$ cat config.mk
export PLATFORM = asap7
export DESIGN_NAME = dma_priority_arbiter_flat
export DESIGN_NICKNAME = d
export VERILOG_FILES = /design/src/rtl/dma_priority_arbiter_if.sv /design/src/rtl/dma_priority_arbiter.sv /design/src/flat_wrapper.sv
export SDC_FILE = /design/constraint.sdc
export NUM_CORES = 1
export LEC_CHECK = 0
export BUFFER_PORTS_ARGS = -buffer_cell BUFx2_ASAP7_75t_R
export CAP_MARGIN = 20
export CORE_MARGIN = 2.5
export CORE_UTILIZATION = 52
export CORNER = WC
export CTS_CLUSTER_DIAMETER = 25
export DETAILED_ROUTE_END_ITERATION = 12
export PLACE_DENSITY = 0.85
export RECOVER_POWER = 50
export REMOVE_ABC_BUFFERS = 1
export SLEW_MARGIN = 20
export SYNTH_ARGS = -nofsm -noshare
export SYNTH_HDL_FRONTEND = slang
export SYNTH_SLANG_ARGS = --single-unit
export TNS_END_PERCENT = 20
$ cat constraint.sdc
# times in ps, capacitances in fF
create_clock -name CLK -period 650 [get_ports CLK]
set_input_delay 65 -clock CLK [delete_from_list [all_inputs] [get_ports CLK]]
set_output_delay 65 -clock CLK [all_outputs]
set_load 5 [all_outputs]
$ cat src/rtl/dma_priority_arbiter_if.sv
// Hold/grant handshake between the DMA priority arbiter, the CPU hold logic
// and the transfer FSM.
interface dma_priority_arbiter_if #(
  parameter int unsigned NCH = 4,
  parameter int unsigned CHW = 2
);
  logic           hrq;
  logic           hlda;
  logic           svcDone;
  logic           grantValid;
  logic [CHW-1:0] grantCh;
  logic [NCH-1:0] dack;

  // master: the arbiter; slave: CPU hold logic plus transfer FSM
  modport master (
    output hrq,
    output grantValid,
    output grantCh,
    output dack,
    input  hlda,
    input  svcDone
  );

  modport slave (
    input  hrq,
    input  grantValid,
    input  grantCh,
    input  dack,
    output hlda,
    output svcDone
  );
endinterface

$ cat src/rtl/dma_priority_arbiter.sv
// 8237A-style channel priority resolver and bus-request stage: synchronises DREQ,
// resolves fixed/rotating priority, raises HRQ and holds one grant until end of service.
module dma_priority_arbiter #(
  parameter int unsigned NCH = 4,
  parameter int unsigned CHW = 2
) (
  input  logic                  CLK,
  input  logic                  RESET,
  input  logic [NCH-1:0]        DREQ,
  input  logic [7:0]            commandReg,
  input  logic [7:0]            requestReg,
  input  logic [7:0]            maskReg,
  dma_priority_arbiter_if.master bus,
  output logic [CHW-1:0]        prioTop
);

  typedef enum logic [1:0] {
    StIdle,
    StReq,
    StGrant
  } arbStateT;

  arbStateT       state;
  logic [NCH-1:0] syncMeta;
  logic [NCH-1:0] syncReq;
  logic           hrqQ;
  logic           grantValidQ;
  logic [CHW-1:0] grantChQ;
  logic [CHW-1:0] prioTopQ;

  logic           enable;
  logic           rotate;
  logic [NCH-1:0] level;
  logic [NCH-1:0] effReq;
  logic           anyReq;
  logic [CHW-1:0] winner;
  logic [CHW-1:0] cand;
  logic           found;
  logic [NCH-1:0] grantOneHot;

  logic unusedCfgBits;
  assign unusedCfgBits = ^{commandReg[5], commandReg[3], commandReg[1:0],
                           requestReg[7:NCH], maskReg[7:NCH]};

  assign enable = ~commandReg[2];
  assign rotate = commandReg[4];
  assign level  = syncReq ^ {NCH{commandReg[6]}};
  // Software requests bypass the mask.
  assign effReq = (level & ~maskReg[NCH-1:0]) | requestReg[NCH-1:0];
  assign anyReq = |effReq;

  always_ff @(posedge CLK or negedge RESET) begin
    if (!RESET) begin
      syncMeta <= '0;
      syncReq  <= '0;
    end else begin
      syncMeta <= DREQ;
      syncReq  <= syncMeta;
    end
  end

  // Scan upward from prioTop, wrapping modulo NCH; first requester wins.
  always_comb begin
    winner = prioTopQ;
    found  = 1'b0;
    cand   = prioTopQ;
    for (int i = 0; i < NCH; i++) begin
      cand = prioTopQ + CHW'(i);
      if (!found && effReq[cand]) begin
        winner = cand;
        found  = 1'b1;
      end
    end
  end

  always_ff @(posedge CLK or negedge RESET) begin
    if (!RESET) begin
      state       <= StIdle;
      hrqQ        <= 1'b0;
      grantValidQ <= 1'b0;
      grantChQ    <= '0;
      prioTopQ    <= '0;
    end else begin
      unique case (state)
        StIdle: begin
          if (enable && anyReq) begin
            state <= StReq;
            hrqQ  <= 1'b1;
          end
        end
        StReq: begin
          if (bus.hlda) begin
            if (anyReq) begin
              state       <= StGrant;
              grantChQ    <= winner;
              grantValidQ <= 1'b1;
            end else begin
              state <= StIdle;
              hrqQ  <= 1'b0;
            end
          end else if (!anyReq || !enable) begin
            state <= StIdle;
            hrqQ  <= 1'b0;
          end
        end
        StGrant: begin
          // Grant ignores DREQ, mask and enable; only svcDone or loss of HLDA end it.
          if (bus.svcDone) begin
            state       <= StIdle;
            hrqQ        <= 1'b0;
            grantValidQ <= 1'b0;
            if (rotate) begin
              prioTopQ <= grantChQ + CHW'(1);
            end
          end else if (!bus.hlda) begin
            state       <= StIdle;
            hrqQ        <= 1'b0;
            grantValidQ <= 1'b0;
          end
        end
        default: begin
          state       <= StIdle;
          hrqQ        <= 1'b0;
          grantValidQ <= 1'b0;
        end
      endcase
      if (!rotate) begin
        prioTopQ <= '0;
      end
    end
  end

  assign grantOneHot = (NCH'(1) << grantChQ) & {NCH{grantValidQ}};

  assign bus.hrq        = hrqQ;
  assign bus.grantValid = grantValidQ;
  assign bus.grantCh    = grantChQ;
  assign bus.dack       = commandReg[7] ? grantOneHot : ~grantOneHot;
  assign prioTop        = prioTopQ;

endmodule

$ cat src/flat_wrapper.sv
// flat-port wrapper written by rule: the top's interface ports become plain ports
module dma_priority_arbiter_flat 
#(
  parameter int unsigned NCH = 4,
  parameter int unsigned CHW = 2
)
  (CLK, RESET, DREQ, commandReg, requestReg, maskReg, prioTop, bus_hrq, bus_grantValid, bus_grantCh, bus_dack, bus_hlda, bus_svcDone);
  dma_priority_arbiter_if #(.NCH(NCH), .CHW(CHW)) bus_i ();
  input  logic CLK;
  input  logic RESET;
  input  logic [NCH-1:0] DREQ;
  input  logic [7:0] commandReg;
  input  logic [7:0] requestReg;
  input  logic [7:0] maskReg;
  output logic [CHW-1:0] prioTop;
  output wire logic [$bits(bus_i.hrq)-1:0] bus_hrq;
  output wire logic [$bits(bus_i.grantValid)-1:0] bus_grantValid;
  output wire logic [$bits(bus_i.grantCh)-1:0] bus_grantCh;
  output wire logic [$bits(bus_i.dack)-1:0] bus_dack;
  input wire logic [$bits(bus_i.hlda)-1:0] bus_hlda;
  input wire logic [$bits(bus_i.svcDone)-1:0] bus_svcDone;
  assign bus_hrq = bus_i.hrq;
  assign bus_grantValid = bus_i.grantValid;
  assign bus_grantCh = bus_i.grantCh;
  assign bus_dack = bus_i.dack;
  assign bus_i.hlda = bus_hlda;
  assign bus_i.svcDone = bus_svcDone;
  dma_priority_arbiter #(.NCH(NCH), .CHW(CHW)) u_core (.CLK(CLK), .RESET(RESET), .DREQ(DREQ), .commandReg(commandReg), .requestReg(requestReg), .maskReg(maskReg), .bus(bus_i), .prioTop(prioTop));
endmodule
[After elaboration in Yosys (flattened, before gate mapping)]
Index checks and enable logic that the tools add are counted.
Cells by class
  bitwise logic cells: 8
  multiplexer cells: 35
  divide/modulo/power cells: 0
  add/sub/neg operators: 4
  $mul: 0
  magnitude comparators: 4
  shifts and indexed selects: 1
  reduce and logical (&&, ||, !) cells: 16
  eq/ne operators: 10
Operator list (number)
  2-bit 2-to-1 mux: 12
  1-bit 2-to-1 mux: 15
  2-bit by 3-bit < comparator with 1-bit output, second input constant: 4
  4-bit AND: 2
  1-bit binary-select mux with 2-bit select: 4
  2-bit by 1-bit inequality test with 1-bit output, second input constant: 4
  4-bit inverter: 2
  4-bit AND reduction: 2
  3-bit inequality test, second input constant: 2
  1-bit one-hot mux with 3 select lines: 2
  2-bit one-hot mux with 3 select lines: 1
  3-bit AND reduction: 2
  2-bit by 1-bit adder with 2-bit output, second input constant: 2
  2-bit adder, second input constant: 2
  1-bit logical AND: 4
  1-bit zero test: 4
  4-bit 2-to-1 mux: 1
  4-bit OR: 1
  4-bit OR reduction: 1
  1-bit by 2-bit left shift with 4-bit output, first input constant: 1
  4-bit bitwise XOR: 1
  3-bit by 2-bit inequality test with 1-bit output, second input constant: 1
  2-bit by 1-bit equality test with 1-bit output, second input constant: 1
  2-bit equality test, second input constant: 1
  other kinds (5): 6
Word-level totals
  latch bits: 0
  RAM bits: 0
  word-level logic and storage cells: 85
  bits of input ports: 32
  memories: 0
  ROM bits: 0
  register bits after elaboration: 16
  output and inout bits: 10

[Logic depth before layout (Yosys ltp)]
Gate-level depths: netlist of run 1.
  depth after elaboration: 15
  mapped depth: 6
  gate-level depth less buffers: 6

[Worst setup path before layout of run 1]
OpenSTA, ideal clock, no wires.
  kind: reg-to-reg
  start point: register u_core.syncReq[1]
  end point: register u_core.grantChQ[1] (netlist: u_core.bus.grantCh[1])
  setup time: 34.1 ps
  cell stages (with the launch flop): 7
  data arrival time: 353.3 ps
  setup slack: 262.6 ps
  period minus slack after synthesis: 387.4 ps
  data required time: 615.9 ps
  path buffers: 0
  cells stage by stage: DFFASRHQNx1 > XOR2x1 > OA21x2 > AND4x2 > OR4x2 > NAND2x1 > OA21x2
On the way
  longest elaborated chain between the ends: 15
  elaborated cells between the ends (all ways): 25
  classes of those cells: 14 x mux; 3 x bitwise; 8 x reduce/logical
RTL lines
  start: declaration: line dma_priority_arbiter.sv:25  | logic [NCH-1:0] syncReq;
  start signal: assignment: line dma_priority_arbiter.sv:58  | syncReq <= syncMeta;
  4-bit bitwise XOR (*): line dma_priority_arbiter.sv:47  | assign level = syncReq ^ {NCH{commandReg[6]}};
  4-bit AND (*): line dma_priority_arbiter.sv:49  | assign effReq = (level & ~maskReg[NCH-1:0]) | requestReg[NCH-1:0];
  4-bit OR (*): line dma_priority_arbiter.sv:49
  1-bit binary-select mux with 2-bit select: line dma_priority_arbiter.sv:69  | if (!found && effReq[cand]) begin
  1-bit 2-to-1 mux (not written as such): line dma_priority_arbiter.sv:69
  1-bit 2-to-1 mux: line dma_priority_arbiter.sv:69
  1-bit zero test: line dma_priority_arbiter.sv:69
  1-bit logical AND: line dma_priority_arbiter.sv:69
  1-bit 2-to-1 mux: line dma_priority_arbiter.sv:69
  1-bit zero test: line dma_priority_arbiter.sv:69
  1-bit logical AND: line dma_priority_arbiter.sv:69
  1-bit 2-to-1 mux: line dma_priority_arbiter.sv:69
  1-bit zero test: line dma_priority_arbiter.sv:69
  1-bit logical AND: line dma_priority_arbiter.sv:69
  2-bit 2-to-1 mux: line dma_priority_arbiter.sv:69
  end signal: assignment: line dma_priority_arbiter.sv:95  | grantChQ <= winner;
  end: declaration: line dma_priority_arbiter.sv:28  | logic [CHW-1:0] grantChQ;
Mark *: on every way between the ends. The rest lies on a longest branch, timed or not. The select of a mux whose other input is x is not followed.
A chain may end at the register's enable or synchronous reset.

[Worst setup path after layout of run 1]
  start point: register u_core.grantChQ[1] (netlist: u_core.bus.grantCh[1])
  end point: output port bus_dack[2]
On the way
  longest elaborated chain between the ends: 4
RTL lines
  1-bit by 2-bit left shift with 4-bit output (*): line dma_priority_arbiter.sv:133  | assign grantOneHot = (NCH'(1) << grantChQ) & {NCH{grantValidQ}};
  4-bit AND (*): line dma_priority_arbiter.sv:133
  4-bit inverter: line dma_priority_arbiter.sv:138  | assign bus.dack = commandReg[7] ? grantOneHot : ~grantOneHot;
  4-bit 2-to-1 mux (*): line dma_priority_arbiter.sv:138
  end: declaration: line flat_wrapper.sv:19  | output wire logic [$bits(bus_i.dack)-1:0] bus_dack;
Mark *: on every way between the ends. The rest lies on a longest branch, timed or not.

==> results of run 1 <==
stage by stage:
stage	utilization [%]	instances	hold slack (ps)	power [mW]
after global routing	76.41	174	2.595	0.07061
final	76.41	174	3.708	0.06799
after detailed placement	73.40	166	68.18	0.05368
after floorplan	-	103	36.75	0.04577
after global placement	73.40	166	67.23	0.05318
after CTS	76.41	174	4.072	0.06842
synth_stat cells:
master,number,share of area (%)
INVx2,1,0.44
OAI21x1,2,1.8
OR4x2,1,0.88
XOR2x2,1,1.2
TIEHIx1,1,0.33
AND4x2,1,0.88
BUFx2,3,1.7
OA21x2,4,3.1
AO21x1,6,4.0
AOI21x1,4,3.5
NOR2x1,1,0.66
DFFASRHQNx1,16,46
AO22x1,3,3.0
OR3x1,4,2.7
OR4x1,2,1.5
XNOR2x2,5,6.1
INVx1,16,5.3
AO222x2,1,1.3
AND2x2,1,0.66
OA211x2,5,4.4
XNOR2x1,2,2.7
NAND2x1,6,4.0
AND3x1,4,2.7
XOR2x1,1,1.3
power by group:
group | leakage [nW] | internal [mW] | switching [mW]
Sequential | 37.6 | 0.0211 | 0.00307
Combinational | 107 | 0.0133 | 0.0158
Clock | 6.13 | 0.00773 | 0.00686
Total | 150 | 0.0422 | 0.0257
what timing repair did:
item / CTS / global route
setup buffers: 0 / 0
hold buffers: 4 / 0
hold endpoints to repair: 4 / 0
cells by family (layout without fill, tap and decap cells):
logic type | after synthesis | in the layout | share of synthesized area, %
buffers and inverters | 20 | 54 | 7.403
XOR/XNOR | 9 | 9 | 11.27
AND/OR/NAND/NOR | 20 | 20 | 13.92
other | 1 | 16 | 0.3315
flip-flops | 16 | 16 | 45.97
AO/OA/AOI/OAI | 25 | 25 | 21.10
metal layers:
| layer | wire [um] | vias to the layer above | global-route usage [%] |
|---|---|---|---|
| M4 | 36 | 24 | 2.340 |
| M2 | 79 | 517 | 5.816 |
| M6 | 0 | 0 | 0 |
| M7 | 0 | - | 0 |
| M5 | 34 | 0 | 2.568 |
| M1 | - | 380 | - |
| M3 | 129 | 73 | 6.758 |
final cells by class:
cell class              instances  area (um^2)  area share [%]
well taps                      34       0.9914           5.690
inverters                      17       0.7582           4.351
clock buffers                   4       0.3937           2.259
tie cells                      16       0.6998           4.017
repair buffers                 33        2.406           13.81
multi-input cells              54        6.109           35.06
flip-flops and latches         16        6.065           34.81
layout by cell type (no fill, tap or decap), types with 2 or more instances in the layout:
master	Yosys	layout
AO22x1	3	3
DFFASRHQNx1	16	16
OA21x2	4	4
AND3x1	4	4
BUFx2	3	36
NAND2x1	6	6
INVx1	16	16
AOI21x1	4	4
OR3x1	4	4
OA211x2	5	5
OAI21x1	2	2
XNOR2x1	2	2
AO21x1	6	6
OR4x1	2	2
XNOR2x2	5	5
TIEHIx1	1	16
sequential cells by signal (all words and copies together), names as in the netlist:
name	count
u_core.syncMeta	4
u_core.prioTop	2
u_core.bus.hrq	1
u_core.syncReq	4
u_core.state	2
u_core.bus.grantValid	1
u_core.bus.grantCh	2
worst min-delay path by stage:
stage	start	end	slack, ps	cells past startpoint
2_1_floorplan	RESET	u_core.bus.grantCh[0]	37	0
3_3_place_gp	u_core.syncMeta[1]	u_core.syncReq[1]	67	1
3_5_place_dp	u_core.syncMeta[3]	u_core.syncReq[3]	68	1
4_1_cts	RESET	u_core.syncMeta[1]	4	1
5_1_grt	RESET	u_core.syncMeta[1]	3	1
6_report	RESET	u_core.syncMeta[1]	4	1
==> metrics.cfg, run 1 <==
[global_route]
grt_start_max_net_pins = 17
grt_pass1_vias = 1021
grt_pass1_wl_um = 457
overflow = 0
grt_use_total_pct = 3.533

[clock_network]
clk_latency_ps = 63
cts.repair.resized = 0
clkSinkCount = 16
cts.clk_slew.worst_paths_ps = 43
cts_tree = built
cts-root-buf = BUFx2
cts_buffers = 3
cts_max_level = 1
clk_path_buf_depth = 2

[timing]
worst-slew-pin-transition_ps = 104.8
rsz0062_at_grt = no
setup_viol = 0
skew_ps = 5.320
timing.fmax_mhz = 2311
min_period_ps = 432.8
tns_ps = 0
fin_ws_ps = 217.2
max_slew_margin_pct = 67.26
min_period_over_period_pct = 66.58
final_hold_viol_count = 0
slew_viol_final = 0

[worst_setup_path]
crit_type = flop to output port
reg2regPathDepth = 6
cp_top_family = flip-flops
r2r_end = u_core.bus.grantCh[1]
required_ps = 585
crit_buf_inv = 2
start_kind = flop
endpoint = bus_dack[2]
path_max_fanout = 6
critPathLaunch = u_core.bus.grantCh[1]
cp.depth = 4
arrival_ps = 368
max_stage_delay_ps = 131
slowest_stage = DFFASRHQNx1
crit_path_cell_trace = INVx1 > AND3x1 > XNOR2x2 > BUFx2
endpoint_kind = output port
r2r_start = u_core.syncReq[1]
rrSetupSlack_ps = 236

[finish]
drive_above_1_share_pct = 40.71
n_fill_cell = 110
stdcell_area_um2 = 17.42
finalNetCount = 173
areaGrowthSynthToFinish_pct = 32.04
diodes = 0

[place]
place_area_um2 = 16.74
dpl_worst_slack_ps = 231.2
routabilityCongestion = 0.4713
portBuffers = 29
hpwlAfterDp_um = 237.6

[logic_synthesis]
synthCells = 91
netlist_area_um2 = 13.20
synth_cell_type_count = 24
yosysSeqAreaShare_pct = 45.97
avgSynthCellArea_um2 = 0.1450
ys_ff_latch = 16
ys.warnings.count = 1

[detailed_routing]
vias = 994
wl_per_cell_um = 1.603
wirelength_um = 279
drc_errors = 0
drt_iter0_markers = 23
dr.pass1.iters = 2
post_drt_via_cell_ratio = 5.713
ant_nets = 0

[floorplanning]
start_util_pct = 57.87
die_w_um = 10.04
fp.coreArea_um2 = 22.80
rows = 17
die_y_um = 10.04
io_pins = 42
die_area_um2 = 100.7

[flow_run]
cap_violations = 0

[pwr]
p_per_area_mw_per_mm2 = 3902
power.leakage_nw = 150.5
ir_drop_v = 0.002567

[outcome]
outcome = complete, no violations

[worst_hold_path]
hold_path_class = primary input to async pin

(Power assumes the default switching activity.)
==> inputs of run 2 (changes only) <==
--- a/config.mk
+++ b/config.mk
@@ -5,14 +5,16 @@
 export SDC_FILE = /design/constraint.sdc
 export NUM_CORES = 1
 export LEC_CHECK = 0
+export ABC_AREA = 1
 export BUFFER_PORTS_ARGS = -buffer_cell BUFx2_ASAP7_75t_R
 export CAP_MARGIN = 20
+export CORE_ASPECT_RATIO = 0.5
 export CORE_MARGIN = 2.5
-export CORE_UTILIZATION = 52
+export CORE_UTILIZATION = 48
 export CORNER = WC
 export CTS_CLUSTER_DIAMETER = 25
 export DETAILED_ROUTE_END_ITERATION = 12
-export PLACE_DENSITY = 0.85
+export PLACE_DENSITY = 0.78
 export RECOVER_POWER = 50
 export REMOVE_ABC_BUFFERS = 1
 export SLEW_MARGIN = 20
==> constraint.sdc (replaced) <==
# times in ps, capacitances in fF
create_clock -name CLK -period 354 [get_ports CLK]
set_input_delay 35.4 -clock CLK [delete_from_list [all_inputs] [get_ports CLK]]
set_output_delay 35.4 -clock CLK [all_outputs]
set_load 5 [all_outputs]
==> run 2 against run 1 <==
  * The run now ends with negative setup slack unresolved
  * Global-route usage increased by 0.27 points
  * Combinational power rose to 5.1 times the previous value
  * Area after synthesis grew 45%
  * Final area grew 42%
==> metrics.cfg, run 2 <==
[outcome]
outcome = complete, but fails checks
violations = negative setup slack

[timing]
final_hold_viol_count = 0
worst-slew-pin-transition_ps = 97.12
tns_ps = -348.4
min_period_ps = 413.3
rsz0062_at_grt = yes
skew_ps = 5.247
slew_viol_final = 0
setup_viol = 9
max_slew_margin_pct = 69.65
min_period_over_period_pct = 116.7
fin_ws_ps = -59.28
timing.fmax_mhz = 2420

[logic_synthesis]
yosys-top-cells-area = DFFASRHQNx1, AOI21x1, OAI21x1
netlist_top_cells_count = INVx1, AOI21x1, DFFASRHQNx1
avgSynthCellArea_um2 = 0.1273
ys.warnings.count = 1
netlist_area_um2 = 19.10
yosysSeqAreaShare_pct = 31.76
synth_top_area_cell = DFFASRHQNx1
ys_ff_latch = 16
synth_cell_type_count = 31
synth-main-ff-cell = DFFASRHQNx1
ys_async_sr_fraction_pct = 100.0
yosysTopAreaCellShare_pct = 31.76
yosysMostFrequentCell = INVx1
synthCells = 150

[floorplanning]
start_util_pct = 53.25
die_w_um = 13.92
die_area_um2 = 131.7
die_y_um = 9.460
rows = 15
fp.coreArea_um2 = 35.87
io_pins = 42

[worst_setup_path]
cp_common_cell = AOI21x1
slowest_stage = DFFASRHQNx1
crit_type = flop to flop
max_stage_delay_ps = 121
required_ps = 390
path_max_fanout = 3
critPathLaunch = u_core.syncReq[2]
r2r_start = u_core.syncReq[2]
cp_top_family = flip-flops
endpoint_kind = flop
arrival_ps = 449
crit_path_cell_trace = XOR2x2 > OAI21x1 > NAND2x1 > AOI21x1 > NOR2x2 > NAND2x1 > AOI21x1 > XOR2x1 > AOI21x1
r2r_end = u_core.bus.grantCh[0]
rrSetupSlack_ps = -59
crit_buf_inv = 0
reg2regPathDepth = 9
start_kind = flop

[finish]
final_common_cell = BUFx2
layout_common_cells = BUFx2, INVx1, AOI21x1
seqCellArea_um2 = 6.065
n_fill_cell = 208
stdcell_area_um2 = 24.82
finalNetCount = 254
diodes = 0
largestRegisters = u_core.syncMeta: 4 flops, u_core.syncReq: 4 flops
areaGrowthSynthToFinish_pct = 29.92
drive_above_1_share_pct = 41.36
multiInputGateArea_um2 = 10.64
utilization_pct = 69.19

[pwr]
p_per_area_mw_per_mm2 = 9099
power.leakage_nw = 249.3
ir_drop_v = 0.002982

[place]
portBuffers = 29
routabilityCongestion = 0.5518
hpwlAfterDp_um = 338.1
place_area_um2 = 23.14

[global_route]
overflow = 0
grt_pass1_wl_um = 649
grt_start_max_net_pins = 12
grt_use_total_pct = 3.800
grt_pass1_vias = 1459

[detailed_routing]
post_drt_via_cell_ratio = 5.768
drc_errors = 0
wirelength_um = 384
vias = 1442
ant_nets = 0
dr.pass1.iters = 2
drt_iter0_markers = 53
wl_per_cell_um = 1.536

[clock_network]
cts.clk_slew.worst_paths_ps = 42
clk_path_buf_depth = 2
cts_tree = built
cts_max_level = 1
cts_buffers = 3
cts-root-buf = BUFx2
clkSinkCount = 16
clk_latency_ps = 63

[flow_run]
cap_violations = 0

[worst_hold_path]
hold_path_class = primary input to async pin

==> run 2: cell count changes after synthesis, sizes merged, moves of 11 or more <==
cell,delta
NOR2,+11
INV,+16
AOI21,+14
NAND2,+11
OAI21,+11
==> run 2: kinds of logic after synthesis <==
logic type,Yosys count,share of synthesized area (%)
AO/OA/AOI/OAI,35,21.07
XOR/XNOR,9,7.634
other,1,0.2290
flip-flops,16,31.76
AND/OR/NAND/NOR,51,27.02
buffers and inverters,38,12.29
==> run 2: metrics by stage <==
stage | hold slack, ps | power [mW] | std cells | setup WS [ps]
final | 14.05 | 0.2258 | 250 | -59.28
after CTS | 13.56 | 0.2244 | 249 | -57.54
after detailed placement | 42.42 | 0.1981 | 233 | -63.19
after floorplan | 7.152 | 0.1647 | 160 | -97.37
after global routing | 13.97 | 0.2350 | 250 | -74.63
after global placement | 42.22 | 0.1964 | 233 | -59.05
==> run 2: layout make-up <==
class                      instances  area share, %
multi-input combinational         95          42.89
sequential                        16          24.44
timing repair buffer              57          18.51
inverter                          33          6.933
tap                               30          3.525
tie                               16          2.820
clock buffer                       3         0.8813
==> run 2: metal layers <==
layer	track usage, %	routed length (um)	up-vias
M4	1.877	36	26
M1	-	-	590
M2	7.049	128	751
M7	0	0	-
M6	0	0	0
M3	7.829	185	75
M5	1.734	34	0
==> run 2: tightest hold or removal path: cells and delay by family <==
family	cells	cell delay (ps)
buf+inv	3	92
==> run 2: power by group <==
part           internal, mW  total [mW]  switching [mW]
logic                0.0663       0.148          0.0817
registers            0.0488      0.0585         0.00961
clock network       0.00684      0.0191          0.0123
total                 0.122       0.226           0.104
==> run 2: what timing repair did <==
action,CTS,global route
pin swaps,8,5
gates resized for setup,14,2
setup endpoints to repair,11,11
hold endpoints to repair,20,0
cloned,0,0
setup buffers,2,1
hold buffers,11,0
==> run 2: worst max path at each step <==
| stage | end | slack (ps) | cells past startpoint |
|---|---|---|---|
| after floorplan | u_core.bus.grantCh[0] | -97 | 8 |
| after global placement | u_core.bus.grantCh[1] | -59 | 10 |
| after detailed placement | u_core.bus.grantCh[1] | -63 | 10 |
| after CTS | u_core.bus.grantCh[1] | -58 | 10 |
| after global routing | u_core.bus.grantCh[1] | -75 | 9 |
| final | u_core.bus.grantCh[0] | -59 | 9 |
==> inputs of run 3 (changes only) <==
==> constraint.sdc (replaced) <==
# times in ps, capacitances in fF
create_clock -name CLK -period 354 [get_ports CLK]
set_input_delay 35.4 -clock CLK [delete_from_list [all_inputs] [get_ports CLK]]
set_output_delay 35.4 -clock CLK [all_outputs]
set_load 1 [all_outputs]
==> run 3 against run 2 <==
  * Non-clock buffer count decreased by 2
  * Hold slack improved by 5.4 ps
  * The flow still finishes with violations (negative setup slack)
  * Critical endpoint is now u_core.bus.grantCh[1]
  * Cell count decreased by 0.80%
  * Combinational power decreased by 14%
==> metrics.cfg, run 3 (synthesis results as in run 2) <==
[global_route]
grt_use_m4_pct = 1.758
use_m3_pct = 7.759
use_m2_pct = 7.318
grt_pass1_vias = 1442
grt_start_max_net_pins = 15
overflow = 0
top_usage_layer = M3
grt_pass1_wl_um = 652
grt_use_total_pct = 3.785

[finish]
multiInputGateArea_um2 = 10.75
seqCellArea_um2 = 6.065
final_common_cell = BUFx2
areaGrowthSynthToFinish_pct = 28.32
n_fill_cell = 206
largestRegisters = u_core.syncMeta: 4 flops, u_core.syncReq: 4 flops
layout_common_cells = BUFx2, INVx1, AOI21x1
drive_above_1_share_pct = 41.28
finalNetCount = 252
diodes = 0

[floorplanning]
rows = 15
io_pins = 42
die_area_um2 = 131.7
start_util_pct = 53.25
die_w_um = 13.92
die_y_um = 9.460
fp.coreArea_um2 = 35.87

[worst_setup_path]
arrival_ps = 456
crit_type = flop to flop
crit_buf_inv = 2
required_ps = 393
start_kind = flop
slowest_stage = DFFASRHQNx1
cp_top_family = compound AO/OA/AOI/OAI gates
crit_path_cell_trace = INVx1 > AOI21x1 > AOI21x1 > NOR2x1 > OAI21x1 > NAND2x2 > INVx3 > AND4x1 > AOI21x1 > AOI21x1
path_max_fanout = 4
max_stage_delay_ps = 116
endpoint_kind = flop
cp_common_cell = AOI21x1

[pwr]
power.leakage_nw = 242.7
totalPowerFinal_mw = 0.2053
ir_drop_v = 0.002366
p_per_area_mw_per_mm2 = 8378

[clock_network]
cts.clk_slew.worst_paths_ps = 40
clk_path_buf_depth = 2
clkSinkCount = 16
cts_setup_buffers = 0
cts_buffers = 3
cts-root-buf = BUFx2
cts_max_level = 1
clk_latency_ps = 62
cts_tree = built

[timing]
worst-slew-pin-transition_ps = 96.73
min_period_ps = 416.4
fin_ws_ps = -62.44
min_period_over_period_pct = 117.6
rsz0062_at_grt = yes
slew_viol_final = 0
skew_ps = 4.668
timing.fmax_mhz = 2401
final_hold_viol_count = 0
setup_viol = 9
max_slew_margin_pct = 69.77

[detailed_routing]
post_drt_via_cell_ratio = 5.669
vias = 1406
wirelength_um = 389
ant_nets = 0
drt_iter0_markers = 42
drc_errors = 0
wl_m3_um = 192
wl_per_cell_um = 1.569
wl_m4_um = 33
wl_m2_um = 134
dr.pass1.iters = 2

[worst_hold_path]
hold_path_class = primary input to flop

[outcome]
outcome = complete, but fails checks
violations = negative setup slack

[place]
dpl_worst_slack_ps = -68.87
hpwlAfterDp_um = 343.1
routabilityCongestion = 0.5508
portBuffers = 29

[flow_run]
cap_violations = 0

## run 3: layout make-up
cell class / instances / share of cell area, %
Tap cell: 30 / 3.569
Inverter: 33 / 7.079
Sequential cell: 16 / 24.75
Multi-Input combinational cell: 95 / 43.84
Timing Repair Buffer: 55 / 17.01
Clock buffer: 3 / 0.8923
Tie cell: 16 / 2.855
## run 3: path summary, 6_finish.rpt
check / start / to / cells past startpoint / slack, ps
max: u_core.syncReq[1] / u_core.bus.grantCh[1] / 10 / -62
min: DREQ[2] / u_core.syncMeta[2] / 3 / 19
max reg2reg: u_core.syncReq[1] / u_core.bus.grantCh[1] / 10 / -62
min reg2reg: u_core.syncMeta[1] / u_core.syncReq[1] / 1 / 63
max in group asynchronous: RESET / u_core.bus.hrq / 4 / 251
min in group asynchronous: RESET / u_core.syncMeta[1] / 3 / 20
## run 3: stage by stage
stage	setup TNS [ps]	instances	utilization (%)	hold WS (ps)	area, um^2
2_1_floorplan	-207.7	160	-	7.152	19.11
4_1_cts	-351.3	248	67.72	17.60	24.29
6_report	-339.2	248	68.33	19.47	24.51
5_1_grt	-470.8	248	68.33	16.12	24.51
3_5_place_dp	-316.5	234	64.72	42.37	23.21
3_3_place_gp	-275.9	234	64.72	42.22	23.21
## run 3: power breakdown
| part | internal, mW | switching [mW] | total (mW) |
|---|---|---|---|
| clock network | 0.00684 | 0.0119 | 0.0187 |
| registers | 0.0489 | 0.00969 | 0.0586 |
| logic | 0.0621 | 0.0658 | 0.128 |
## run 3: per-layer routing
| metal | vias up | part of all wire, % |
|---|---|---|
| M7 | - | 0 |
| M2 | 730 | 34 |
| M1 | 586 | - |
| M3 | 60 | 49 |
| M6 | 0 | 0 |
| M4 | 30 | 8.5 |
| M5 | 0 | 7.7 |
## run 3: repair_timing
| item | in CTS | in global routing |
|---|---|---|
| hold buffers | 11 | 0 |
| endpoints found under the hold margin | 20 | 0 |
| pin swaps | 12 | 5 |
| endpoints found under the setup margin | 10 | 11 |
| resized for setup | 4 | 6 |
## run 3: worst register-to-register path, stage by stage (launching register included)
cell and delay (ps):
DFFASRHQNx1 116, INVx1 26, AOI21x1 18, AOI21x1 38, NOR2x1 37, OAI21x1 31
NAND2x2 28, INVx3 20, AND4x1 45, AOI21x1 18, AOI21x1 17
